<file path="src/rtl/header_pin_exerciser_if.sv">
// Host/header-side signal bundle for header_pin_exerciser.
// The slave modport is the exerciser itself; the master modport is whoever
// drives run/mode/clr_err and presents the header pin readback.
interface header_pin_exerciser_if #(
   parameter int NPINS    = 56,
   parameter int ERRCNT_W = 8
);
   localparam int POS_W = $clog2(NPINS);

   logic                 run;
   logic [1:0]           mode;
   logic                 clr_err;
   logic [NPINS-1:0]     pin_in;
   logic [NPINS-1:0]     pin_out;
   logic [NPINS-1:0]     pin_oe;
   logic [POS_W-1:0]     pos;
   logic                 step;
   logic                 busy;
   logic [NPINS/2-1:0]   err_flags;
   logic [ERRCNT_W-1:0]  err_cnt;

   modport master (
      output run, mode, clr_err, pin_in,
      input  pin_out, pin_oe, pos, step, busy, err_flags, err_cnt
   );

   modport slave (
      input  run, mode, clr_err, pin_in,
      output pin_out, pin_oe, pos, step, busy, err_flags, err_cnt
   );
endinterface

</file>
<file path="src/rtl/header_pin_exerciser.sv">
// Header pin bring-up engine: walks 1/0, counts, or drives even pins and
// reads them back on the odd neighbour through loopback jumpers.
// Each pattern position dwells 2**DIV_W cycles in DRIVE plus SETTLE1,
// SETTLE2 and CHECK; the pattern advances as CHECK is left.
module header_pin_exerciser #(
   parameter int NPINS    = 56,
   parameter int DIV_W    = 20,
   parameter int ERRCNT_W = 8
) (
   input  logic                  gck,
   input  logic                  gsr,
   header_pin_exerciser_if.slave bus
);
   localparam int NPAIRS = NPINS / 2;
   localparam int POS_W  = $clog2(NPINS);

   localparam logic [1:0] MODE_WALK1 = 2'b00;
   localparam logic [1:0] MODE_WALK0 = 2'b01;
   localparam logic [1:0] MODE_COUNT = 2'b10;
   localparam logic [1:0] MODE_LOOP  = 2'b11;

   typedef enum logic [2:0] {
      ST_IDLE,
      ST_DRIVE,
      ST_SETTLE1,
      ST_SETTLE2,
      ST_CHECK
   } state_t;

   state_t                state_q, state_d;
   logic [DIV_W-1:0]      presc_q, presc_d;
   logic [1:0]            mode_q, mode_d;
   logic [POS_W-1:0]      pos_q, pos_d;
   logic [NPINS-1:0]      cnt_q, cnt_d;
   logic [NPINS-1:0]      sync1_q, sync2_q;
   logic [NPAIRS-1:0]     flags_q, flags_d;
   logic [ERRCNT_W-1:0]   errc_q, errc_d;
   logic                  step_q, step_d;
   logic                  busy_q, busy_d;

   logic                  advance;
   logic                  do_check;
   logic [NPINS-1:0]      onehot;
   logic [NPINS-1:0]      loop_out;
   logic [NPINS-1:0]      pat_out;
   logic [NPINS-1:0]      pat_oe;
   logic [NPAIRS-1:0]     mismatch;
   logic [NPAIRS-1:0]     unused_even_sync;

   assign onehot = NPINS'(1) << pos_q;

   // Per pair: even pin carries the walking 1, odd pin is the readback.
   // Even-pin readback is never checked since those pins are driven by us.
   genvar gi;
   generate
      for (gi = 0; gi < NPAIRS; gi++) begin : g_pair
         assign loop_out[2*gi]     = (pos_q == POS_W'(gi));
         assign loop_out[2*gi+1]   = 1'b0;
         assign mismatch[gi]       = sync2_q[2*gi+1] != loop_out[2*gi];
         assign unused_even_sync[gi] = sync2_q[2*gi];
      end
   endgenerate

   // Pattern presented on the header; pins float whenever idle.
   always_comb begin
      pat_out = '0;
      pat_oe  = '0;
      if (state_q != ST_IDLE) begin
         case (mode_q)
            MODE_WALK1: begin pat_oe = '1; pat_out = onehot;   end
            MODE_WALK0: begin pat_oe = '1; pat_out = ~onehot;  end
            MODE_COUNT: begin pat_oe = '1; pat_out = cnt_q;    end
            default:    begin pat_oe = {NPAIRS{2'b01}}; pat_out = loop_out; end
         endcase
      end
   end

   // Sequencer next state, pattern advance and error logging.
   always_comb begin
      state_d  = state_q;
      presc_d  = presc_q;
      mode_d   = mode_q;
      pos_d    = pos_q;
      cnt_d    = cnt_q;
      step_d   = 1'b0;
      advance  = 1'b0;
      do_check = 1'b0;

      case (state_q)
         ST_IDLE: begin
            if (bus.run) begin
               mode_d  = bus.mode;
               presc_d = '0;
               state_d = ST_DRIVE;
            end
         end
         ST_DRIVE: begin
            if (presc_q == '1) begin
               presc_d = '0;
               state_d = ST_SETTLE1;
            end else begin
               presc_d = presc_q + DIV_W'(1);
            end
         end
         ST_SETTLE1: state_d = ST_SETTLE2;
         ST_SETTLE2: state_d = ST_CHECK;
         ST_CHECK: begin
            do_check = (mode_q == MODE_LOOP);
            advance  = 1'b1;
            step_d   = 1'b1;
            state_d  = ST_DRIVE;
         end
         default: state_d = ST_IDLE;
      endcase

      // Dropping run aborts the current position without advancing it.
      if (state_q != ST_IDLE && !bus.run) begin
         state_d  = ST_IDLE;
         step_d   = 1'b0;
         advance  = 1'b0;
         do_check = 1'b0;
      end

      if (advance) begin
         case (mode_q)
            MODE_WALK1, MODE_WALK0:
               pos_d = (pos_q == POS_W'(NPINS-1)) ? '0 : pos_q + POS_W'(1);
            MODE_COUNT:
               cnt_d = cnt_q + NPINS'(1);
            default:
               pos_d = (pos_q >= POS_W'(NPAIRS-1)) ? '0 : pos_q + POS_W'(1);
         endcase
      end

      // Clear first, so a mismatch in the same cycle still gets recorded.
      flags_d = bus.clr_err ? '0 : flags_q;
      errc_d  = bus.clr_err ? '0 : errc_q;
      if (do_check) begin
         flags_d = flags_d | mismatch;
         if ((|mismatch) && (errc_d != '1))
            errc_d = errc_d + ERRCNT_W'(1);
      end

      busy_d = (state_d != ST_IDLE);
   end

   // State and output registers plus the pin_in synchroniser.
   always_ff @(posedge gck) begin
      if (gsr) begin
         state_q <= ST_IDLE;
         presc_q <= '0;
         mode_q  <= '0;
         pos_q   <= '0;
         cnt_q   <= '0;
         sync1_q <= '0;
         sync2_q <= '0;
         flags_q <= '0;
         errc_q  <= '0;
         step_q  <= 1'b0;
         busy_q  <= 1'b0;
      end else begin
         state_q <= state_d;
         presc_q <= presc_d;
         mode_q  <= mode_d;
         pos_q   <= pos_d;
         cnt_q   <= cnt_d;
         sync1_q <= bus.pin_in;
         sync2_q <= sync1_q;
         flags_q <= flags_d;
         errc_q  <= errc_d;
         step_q  <= step_d;
         busy_q  <= busy_d;
      end
   end

   assign bus.pin_out   = pat_out;
   assign bus.pin_oe    = pat_oe;
   assign bus.pos       = pos_q;
   assign bus.step      = step_q;
   assign bus.busy      = busy_q;
   assign bus.err_flags = flags_q;
   assign bus.err_cnt   = errc_q;
endmodule

</file>
<file path="src/flat_wrapper.sv">
// flat-port wrapper written by rule: the top's interface ports become plain ports
module header_pin_exerciser_flat 
#(
   parameter int NPINS    = 56,
   parameter int DIV_W    = 20,
   parameter int ERRCNT_W = 8
)
  (gck, gsr, bus_run, bus_mode, bus_clr_err, bus_pin_in, bus_pin_out, bus_pin_oe, bus_pos, bus_step, bus_busy, bus_err_flags, bus_err_cnt);
  header_pin_exerciser_if #(.NPINS(NPINS), .ERRCNT_W(ERRCNT_W)) bus_i ();
  input  logic gck;
  input  logic gsr;
  input wire logic [$bits(bus_i.run)-1:0] bus_run;
  input wire logic [$bits(bus_i.mode)-1:0] bus_mode;
  input wire logic [$bits(bus_i.clr_err)-1:0] bus_clr_err;
  input wire logic [$bits(bus_i.pin_in)-1:0] bus_pin_in;
  output wire logic [$bits(bus_i.pin_out)-1:0] bus_pin_out;
  output wire logic [$bits(bus_i.pin_oe)-1:0] bus_pin_oe;
  output wire logic [$bits(bus_i.pos)-1:0] bus_pos;
  output wire logic [$bits(bus_i.step)-1:0] bus_step;
  output wire logic [$bits(bus_i.busy)-1:0] bus_busy;
  output wire logic [$bits(bus_i.err_flags)-1:0] bus_err_flags;
  output wire logic [$bits(bus_i.err_cnt)-1:0] bus_err_cnt;
  assign bus_i.run = bus_run;
  assign bus_i.mode = bus_mode;
  assign bus_i.clr_err = bus_clr_err;
  assign bus_i.pin_in = bus_pin_in;
  assign bus_pin_out = bus_i.pin_out;
  assign bus_pin_oe = bus_i.pin_oe;
  assign bus_pos = bus_i.pos;
  assign bus_step = bus_i.step;
  assign bus_busy = bus_i.busy;
  assign bus_err_flags = bus_i.err_flags;
  assign bus_err_cnt = bus_i.err_cnt;
  header_pin_exerciser #(.NPINS(NPINS), .DIV_W(DIV_W), .ERRCNT_W(ERRCNT_W)) u_core (.gck(gck), .gsr(gsr), .bus(bus_i));
endmodule
</file>
<file path="config.mk">
export PLATFORM = asap7
export DESIGN_NAME = header_pin_exerciser_flat
export DESIGN_NICKNAME = d
export VERILOG_FILES = /design/src/rtl/header_pin_exerciser_if.sv /design/src/rtl/header_pin_exerciser.sv /design/src/flat_wrapper.sv
export SDC_FILE = /design/constraint.sdc
export NUM_CORES = 1
export LEC_CHECK = 0
export BUFFER_PORTS_ARGS = -buffer_cell BUFx2_ASAP7_75t_R
export CAP_MARGIN = 20
export CORE_MARGIN = 1
export CORE_UTILIZATION = 52
export CORNER = BC
export CTS_CLUSTER_SIZE = 28
export DETAILED_ROUTE_END_ITERATION = 10
export GPL_TIMING_DRIVEN = 0
export PLACE_DENSITY = 0.85
export SLEW_MARGIN = 20
export SYNTH_ARGS = -nofsm -noshare
export SYNTH_HDL_FRONTEND = slang
export SYNTH_SLANG_ARGS = --single-unit
</file>
<file path="constraint.sdc">
# times in ps, capacitances in fF
create_clock -name gck -period 364 [get_ports gck]
set_clock_uncertainty 20 [all_clocks]
set_input_delay 91 -clock gck [delete_from_list [all_inputs] [get_ports gck]]
set_output_delay 91 -clock gck [all_outputs]
set_load 1 [all_outputs]
</file>
; ---- Word-level counts from Yosys, hierarchy flattened
; Index checks and enable logic that the tools add are counted.
[op_classes]
magnitude_cmp = 1
div_mod_pow = 0
n_addsub = 4
shifts = 1
n_mul = 0
reduce_logical = 16
bitwise_logic = 3
n_eq_ne = 66
mux = 23
[ops]
columns = operator, count
row1 = $mux W56, 3
row2 = $pmux W56 S3, 1
row3 = $eq A6 B5 Y1 const B, 12
row4 = $add A56 B1 Y56 const B, 1
row5 = $mux W28, 2
row6 = $not A56 Y56, 1
row7 = $shl A1 B6 Y56 const A, 1
row8 = $eq A6 B4 Y1 const B, 8
row9 = $mux W20, 2
row10 = $pmux W20 S2, 1
row11 = $ne A1 B1 Y1, 28
row12 = $or A28 B28 Y28, 1
row13 = $reduce_or A28 Y1, 1
row14 = $eq A6 B3 Y1 const B, 4
row15 = $mux W8, 3
row16 = $add A20 B1 Y20 const B, 1
row17 = $eq A20 B20 Y1 const B, 1
row18 = $pmux W3 S5, 1
row19 = $eq A6 B2 Y1 const B, 2
row20 = $mux W6, 2
row21 = $pmux W6 S2, 1
row22 = $mux W3, 3
row23 = $add A8 B1 Y8 const B, 1
row24 = $ne A8 B8 Y1 const B, 1
row25 = other kinds (22), 32
[word_totals]
regBits = 237
input_bits = 62
n_memories = 0
ramBits = 0
out_inout_bits = 156
latch_bits = 0
mem_bits_ro = 0

; ---- Longest topological paths before layout
; Gate-level depths: netlist (run 1).
[logic_depth]
ltp_word = 6
ltp_mapped = 11
ltp_nobuf = 8

; ---- Worst setup path before layout (run 1)
; OpenSTA, ideal clock, no wires.
[synth_path]
kind = input to register
from = input port bus_run
to = register u_core.cnt_q[54]
arrival_ps = 337.7
cell_stages = 10
path_slack_ps = -8.6
required_ps = 329.1
setup_ps = 14.9
cell_sequence = INVx1 -> OR5x1 -> BUFx2 -> OR5x2 -> OR5x1 -> BUFx3 -> OR5x1 -> OR5x1 -> XNOR2x1 -> AND2x4
[synth_between]
elab_chain_len = 4
[synth_lines]
columns = element, line_no
row1 = "start, declared", flat_wrapper.sv:12  ; input wire logic [$bits(bus_i.run)-1:0] bus_run;
row2 = $logic_not A1 Y1, header_pin_exerciser.sv:117  ; if (state_q != ST_IDLE && !bus.run) begin
row3 = $logic_and A1 B1 Y1, header_pin_exerciser.sv:117
row4 = $mux W1, header_pin_exerciser.sv:117
row5 = $reduce_and A2 Y1 (no line), --
row6 = "end signal, assigned", header_pin_exerciser.sv:166  ; cnt_q <= cnt_d;
row7 = "end, declared", header_pin_exerciser.sv:34  ; logic [NPINS-1:0] cnt_q, cnt_d;
; Every way passes these cells.
; A chain may end at the register's enable or synchronous reset.

; ---- Final worst setup path (run 1)
[layout_path]
from = register u_core.pos_q[0], in the netlist u_core.bus.pos[0]
to = output port bus_pin_out[46]
[layout_between]
elab_chain_len = 4
elab_cells_between_ends = 5
cone_classes = 1 x eq/ne / 1 x shift / 2 x mux / 1 x bitwise
[layout_lines]
columns = element, line_no
row1 = "start, declared", header_pin_exerciser.sv:33  ; logic [POS_W-1:0] pos_q, pos_d;
row2 = "start signal, assigned", header_pin_exerciser.sv:165  ; pos_q <= pos_d;
row3 = branches (longest 2 deep; another with $eq A6 B5 Y1), --
row4 = $pmux W56 S3 (*), header_pin_exerciser.sv:69  ; case (mode_q)
row5 = $mux W56 (*), header_pin_exerciser.sv:68  ; if (state_q != ST_IDLE) begin
row6 = "end, declared", flat_wrapper.sv:16  ; output wire logic [$bits(bus_i.pin_out)-1:0] bus_pin_out;
; Mark *: on every way between the ends.

==> impl_metrics.yaml, run 1 <==
outcome:
  status: "finished, violations left"
  violations: "negative setup slack"
worst_setup_path:
  rr_worst_depth: 9
  r2r-end: "u_core.cnt_q[54]"
  crit_fanout: 4
  worst_setup_path_start_kind: "flop"
  r2r_setup_slack_ps: 7
  critPathKind: "flop to output pin"
  r2r_start: "u_core.cnt_q[13]"
  required_ps: 253
  startpoint: "u_core.bus.pos[0]"
  arrival_ps: 277
  critPathCaptureType: "output pin"
synthesis:
  synth-seq-cells: 181
  netlist_area_um2: 158
  postSynth.asyncResetShare: 0
  synthFlopType: "DFFHQNx1"
  yosys_warnings: 1
  synth.distinct_cells: 38
  synth_cells: 1289
  synth.avg_cell_area_um2: 0.122
  yosysSeqAreaShare: 0.335
  syn-num-nets: 1351
timing:
  max_freq_mhz: 2580
  holdWs_ps: 10.1
  slew_viol_final: 0
  post-route-min-period_ps: 388
  layout_worst_path_cycle_share: 1.06
  hold_viol: 0
  rsz0062_at_grt: "yes"
  fin_setup_tns_ps: -769
  worst_slack_ps: -23.5
  maxSlewHeadroom: 0.796
  tightestPinTransition_ps: 65.2
  setup_viol_count_final: 55
clocking:
  cts_num_sinks: 181
  root_buffer: "BUFx4"
  cts.reportedPaths.clkPinSlew_ps: 19
  cts_buffer_depth: 2
  clock_latency_ps: 67
  numCtsBuffers: 17
  cts-hold-fix-buffers: 0
  htreeDepth: 4
  cts_tree: "done"
floorplanning:
  start_util: 0.526
  dieArea_um2: 377
  core_um2: 300
  die_h_um: 19.4
  row_count: 64
  io_pins: 218
  die_w_um: 19.4
routing:
  routed-wl-m3_um: 2290
  drt_pass1_iterations: 4
  vias: 14300
  routed_wl_um: 4810
  drt-initial-drc-count: 388
  drtAntennaViolNets: 0
  wl_m2_um: 1430
  drc_errors: 0
  wl_per_cell_um: 2.75
  vias_per_cell: 8.17
  m4_wirelength_um: 765
global_route:
  grtUsagem2: 0.306
  grt_use_total: 0.144
  grt_max_degree: 38
  grt_util_m4: 0.0530
  grt.busiest_layer: "M2"
  grt_overflow: 0
  grt_first_pass_wirelength_um: 6800
  grt_pass1_vias: 12300
  grtUsagem3: 0.286
place:
  hpwl_um: 3170
  place_inst: 1606
  place.gp.congestion: 0.631
  dp_slack_ps: -44.7
  io_buffers: 189
cells_and_area:
  drive_gt1_frac: 0.545
  antennaDiodeCount: 0
  num-nets-final: 1674
  syn_to_final_growth_pct: 26.2
  final_cells: 1753
flow_run:
  drv_cap: 0
power_and_ir_drop:
  max-vdd-ir-drop_mv: 3.86
  power.leakage_nw: 150
  power_mw: 1.72
  p_per_area_mw_per_mm2: 8650
worst_hold_path:
  holdCritPathClass: "flop to flop"
  holdPathEnd: "u_core.sync2_q[33]"
  worstHoldStart: "u_core.sync1_q[33]"
  hold_depth: 1
-- power by group --
part,internal [mW],switching [mW]
clock,0.341,0.367
combinational,0.122,0.128
sequential,0.757,0.00662
-- final cells by class --
| class | count | area, um2 |
|---|---|---|
| plain buffers | 141 | 12.2 |
| clock buffers | 19 | 3.88 |
| clock inverters | 13 | 2.93 |
| fillers | 1329 | 101 |
| inverters | 111 | 5.13 |
| multi-input cells | 856 | 91.8 |
| flip-flops and latches | 181 | 52.9 |
| well taps | 128 | 3.73 |
| repair buffers | 304 | 26.3 |
-- cell usage in the layout (no fill, tap or decap), drive strengths merged --
cell type and instances:
XNOR2 44, DFFHQN 181, NAND2 62, AND3 37, CKINVDC 6, XOR2 20
OA33 1, AOI211 12, OR5 31, AOI21 20, OAI21 43, NOR2 73
OA31 1, AO22 9, INV 118, BUF 464, AND2 138, OR4 46
AND5 3, OA21 42, NOR3 1, AND4 11, NAND3 3, OR3 78
AO32 14, OAI22 18, AOI22 1, AO21 55, AO221 1, OR2 31
AO33 2, OA211 59
-- metal layers --
layer | vias up | part of all wire
M3 | 1573 | 0.48
M6 | 16 | 0.0060
M4 | 362 | 0.16
M1 | 5019 | -
M5 | 30 | 0.058
M7 | - | 0.0052
M2 | 7318 | 0.30
-- registers in the layout, indices dropped and copies added, names as in the netlist --
name and cells:
u_core.bus.busy 1, u_core.bus.step 1, u_core.cnt_q 56, u_core.bus.err_flags 28
u_core.sync1_q 28, u_core.bus.pos 6, u_core.sync2_q 28, u_core.bus.err_cnt 8
u_core.state_q 3, u_core.mode_q 2, u_core.presc_q 20
-- logic make-up after synthesis --
logic type                share of synthesized area
AOI/OAI and AO/OA                             0.202
xor gates and xnor gates                     0.0653
buffers and inverters                        0.0968
DFF                                           0.335
and+or+nand+nor                               0.301
-- synth_stat cells, types with 2 or more instances --
master | count | area (um2)
NAND3x1 | 3 | 0.481
AO22x1 | 9 | 1.18
INVx1 | 111 | 4.86
OR3x4 | 8 | 1.05
AND3x1 | 37 | 3.24
OR4x2 | 3 | 0.350
XOR2x2 | 20 | 3.21
AND5x1 | 3 | 0.350
OA21x2 | 42 | 4.29
OR3x1 | 69 | 6.04
AOI21x1 | 20 | 2.33
AOI211x1 | 12 | 2.10
NOR2x1 | 72 | 6.30
AND2x2 | 137 | 12.0
OR4x1 | 43 | 4.39
XNOR2x1 | 2 | 0.350
OAI21x1 | 43 | 5.02
BUFx2 | 138 | 10.1
DFFHQNx1 | 181 | 52.8
AO21x1 | 55 | 4.81
XNOR2x2 | 42 | 6.74
BUFx3 | 4 | 0.350
OR5x1 | 30 | 3.50
NAND2x1 | 62 | 5.42
AND4x1 | 11 | 1.12
AO32x1 | 14 | 1.63
OA211x2 | 59 | 6.88
OAI22x1 | 18 | 2.62
AO33x2 | 2 | 0.292
OR2x2 | 31 | 2.71
-- worst max-delay path by stage --
| stage | to | slack (ps) | cells past startpoint |
|---|---|---|---|
| finish | bus_pin_out[46] | -24 | 9 |
| global route | bus_pin_out[25] | -27 | 9 |
| CTS | bus_pin_out[27] | -16 | 9 |
| detailed placement | u_core.cnt_q[55] | -45 | 10 |
| global placement | u_core.cnt_q[54] | -45 | 11 |
| floorplan | u_core.cnt_q[54] | -2 | 10 |
-- critical path, cell delays in order, from the launching register on --
cell and delay (ps):
DFFHQNx2 54, BUFx6f 20, NAND2x2 11, OR3x1 17, OR2x2 18, NAND2x1 6, OA211x2 27, AO221x1 25
AND2x2 16, BUFx3 12
-- timing repair --
item,4_1_cts,5_1_grt
hold endpoints to repair,0,0
cloned,5,0
pin swaps,87,63
gates resized for setup,189,46
endpoints found under the setup margin,113,112
setup buffers,88,24
-- through the flow --
| stage | area, um2 | utilization |
|---|---|---|
| after CTS | 196 | 0.654 |
| after global placement | 175 | 0.585 |
| final | 199 | 0.664 |
| after detailed placement | 175 | 0.585 |
| after floorplan | 158 | - |
| after global routing | 199 | 0.664 |
(Power assumes the default switching activity.)
==> run 2, diff against run 1 <==
==> constraint.sdc (replaced) <==
# times in ps, capacitances in fF
create_clock -name gck -period 364 [get_ports gck]
set_clock_uncertainty 20 [all_clocks]
set_input_delay 72.8 -clock gck [delete_from_list [all_inputs] [get_ports gck]]
set_output_delay 72.8 -clock gck [all_outputs]
set_load 1 [all_outputs]
==> run 2 against run 1 <==
The flow still finishes with violations (negative setup slack); wire length fell by 9.6%; register-to-register slack improved by 2 ps; critical path depth did not move; worst hold slack got worse by 1.5 ps; fmax rose by 5.1%.
==> impl_metrics.yaml, run 2 (same netlist as run 1, synthesis figures left out) <==
floorplanning:
  start_util: 0.526
  io_pins: 218
  core_um2: 300
  dieArea_um2: 377
  row_count: 64
  die_h_um: 19.4
  die_w_um: 19.4
global_route:
  grt_overflow: 0
  grt_max_degree: 38
  grt_first_pass_wirelength_um: 6240
  grt_pass1_vias: 11400
  grt_use_total: 0.131
timing:
  post-route-min-period_ps: 369
  hold_viol: 0
  max_freq_mhz: 2710
  slew_viol_final: 0
  setup_viol_count_final: 3
  worst_slack_ps: -4.68
  maxSlewHeadroom: 0.802
  layout_worst_path_cycle_share: 1.01
  rsz0062_at_grt: "yes"
  tightestPinTransition_ps: 63.5
cells_and_area:
  final.fill_count: 1389
  final_cell_mix: "324 x BUFx2, 173 x DFFHQNx1, 134 x AND2x2, 103 x INVx1, 70 x NOR2x1"
  final_cells: 1717
  final_common_cell: "BUFx2"
  largest_register: "u_core.cnt_q"
  drive_gt1_frac: 0.519
  syn_to_final_growth_pct: 21.8
  antennaDiodeCount: 0
  num-nets-final: 1638
  largest_reg_flops: 56
routing:
  vias_per_cell: 7.87
  vias: 13500
  drt-initial-drc-count: 336
  routed_wl_um: 4350
  drc_errors: 0
  drt_pass1_iterations: 4
  wl_m2_um: 1430
  routed-wl-m3_um: 2100
  wl_per_cell_um: 2.54
  drtAntennaViolNets: 0
  m4_wirelength_um: 637
worst_setup_path:
  required_ps: 271
  crit_path_max_incr_delay_ps: 54
  crit_fanout: 6
  critical-path-top-delay-family: "simple AND/OR/NAND/NOR gates"
  worstPathCellList: "INVx3 > NAND2x2 > OR3x1 > OR2x2 > NAND2x1 > OA211x2 > AO221x1 > AND2x2 > BUFx3"
  cp_slowest_cell: "DFFHQNx2"
  critPathBufInv: 2
  r2r_setup_slack_ps: 9
  arrival_ps: 276
  critPathCaptureType: "output pin"
  worst_setup_path_start_kind: "flop"
  critPathKind: "flop to output pin"
clocking:
  cts.reportedPaths.clkPinSlew_ps: 14
  htreeDepth: 4
  cts_num_sinks: 181
  cts_buffer_depth: 2
  numCtsBuffers: 17
  root_buffer: "BUFx4"
  cts_tree: "done"
  clock_latency_ps: 68
outcome:
  violations: "negative setup slack"
  status: "finished, violations left"
power_and_ir_drop:
  power.leakage_nw: 135
  p_per_area_mw_per_mm2: 8830
  power_mw: 1.70
  max-vdd-ir-drop_mv: 3.74
place:
  place.gp.congestion: 0.640
  io_buffers: 189
  place_inst: 1606
  hpwl_um: 3160
worst_hold_path:
  holdCritPathClass: "input pin to flop"
flow_run:
  drv_cap: 0
==> run 2: changes by cell type in the layout (fill, tap and decap cells not counted), sizes merged <==
cell and delta:
CKINVDC +2, INV -3, BUF -35
==> run 2: what timing repair did <==
item,CTS,global route
endpoints found under the hold margin,25,3
gates cloned,1,1
setup endpoints to repair,102,49
hold buffers,25,3
setup buffers,16,34
gates resized for setup,58,46
pin swaps,11,29
==> run 2: path summary, 6_finish.rpt <==
path,end,cells after the start,startpoint
worst max-delay path,bus_pin_out[46],9,u_core.bus.pos[1]
worst min-delay path,u_core.mode_q[0],2,bus_mode[0]
worst max register to register,u_core.cnt_q[55],10,u_core.state_q[1]
worst min register to register,u_core.sync2_q[17],1,u_core.sync1_q[17]
==> run 2: metal layers <==
| metal | GRT usage | share of wire | up-vias |
|---|---|---|---|
| M1 | - | - | 4948 |
| M2 | 0.297 | 0.33 | 6998 |
| M3 | 0.256 | 0.48 | 1365 |
| M4 | 0.0466 | 0.15 | 199 |
| M5 | 0.0369 | 0.041 | 8 |
| M6 | 0 | 0.0023 | 0 |
| M7 | 0 | 0 | - |
==> run 2: worst reg2reg max path, stage by stage, from the launching register on <==
cell	delay (ps)
DFFHQNx1	37
BUFx3	19
NAND2x1	8
OR5x1	36
BUFx6f	18
OR5x2	50
OR4x1	38
OR5x1	40
OR5x1	39
XOR2x2	27
AND2x2	14
==> run 2: final cells by class <==
| type | instances | area (um2) | area share |
|---|---|---|---|
| buffer | 141 | 11.7 | 0.0609 |
| clock inverter | 12 | 3.11 | 0.0162 |
| clock buffer | 20 | 4.04 | 0.0210 |
| inverter | 111 | 5.03 | 0.0262 |
| sequential | 181 | 52.9 | 0.276 |
| tap | 128 | 3.73 | 0.0194 |
| timing repair buffer | 268 | 20.7 | 0.108 |
| multi-input combinational | 856 | 90.8 | 0.473 |
==> run 2: power breakdown <==
| part | switching [mW] | internal (mW) |
|---|---|---|
| Sequential | 0.00629 | 0.758 |
| Clock | 0.342 | 0.343 |
| Combinational | 0.126 | 0.120 |
==> run 2: stage by stage <==
stage / hold WS [ps] / util / area [um2] / worst slack (ps) / TNS, ps
floorplan: 12.8 / - / 158 / 9.58 / 0
global placement: 13.0 / 0.585 / 175 / -34.2 / -308
detailed placement: 13.0 / 0.585 / 175 / -34.1 / -327
CTS: 0.277 / 0.624 / 187 / -6.10 / -15.2
global route: 6.46 / 0.641 / 192 / -6.81 / -46.5
finish: 8.64 / 0.641 / 192 / -4.68 / -12.2
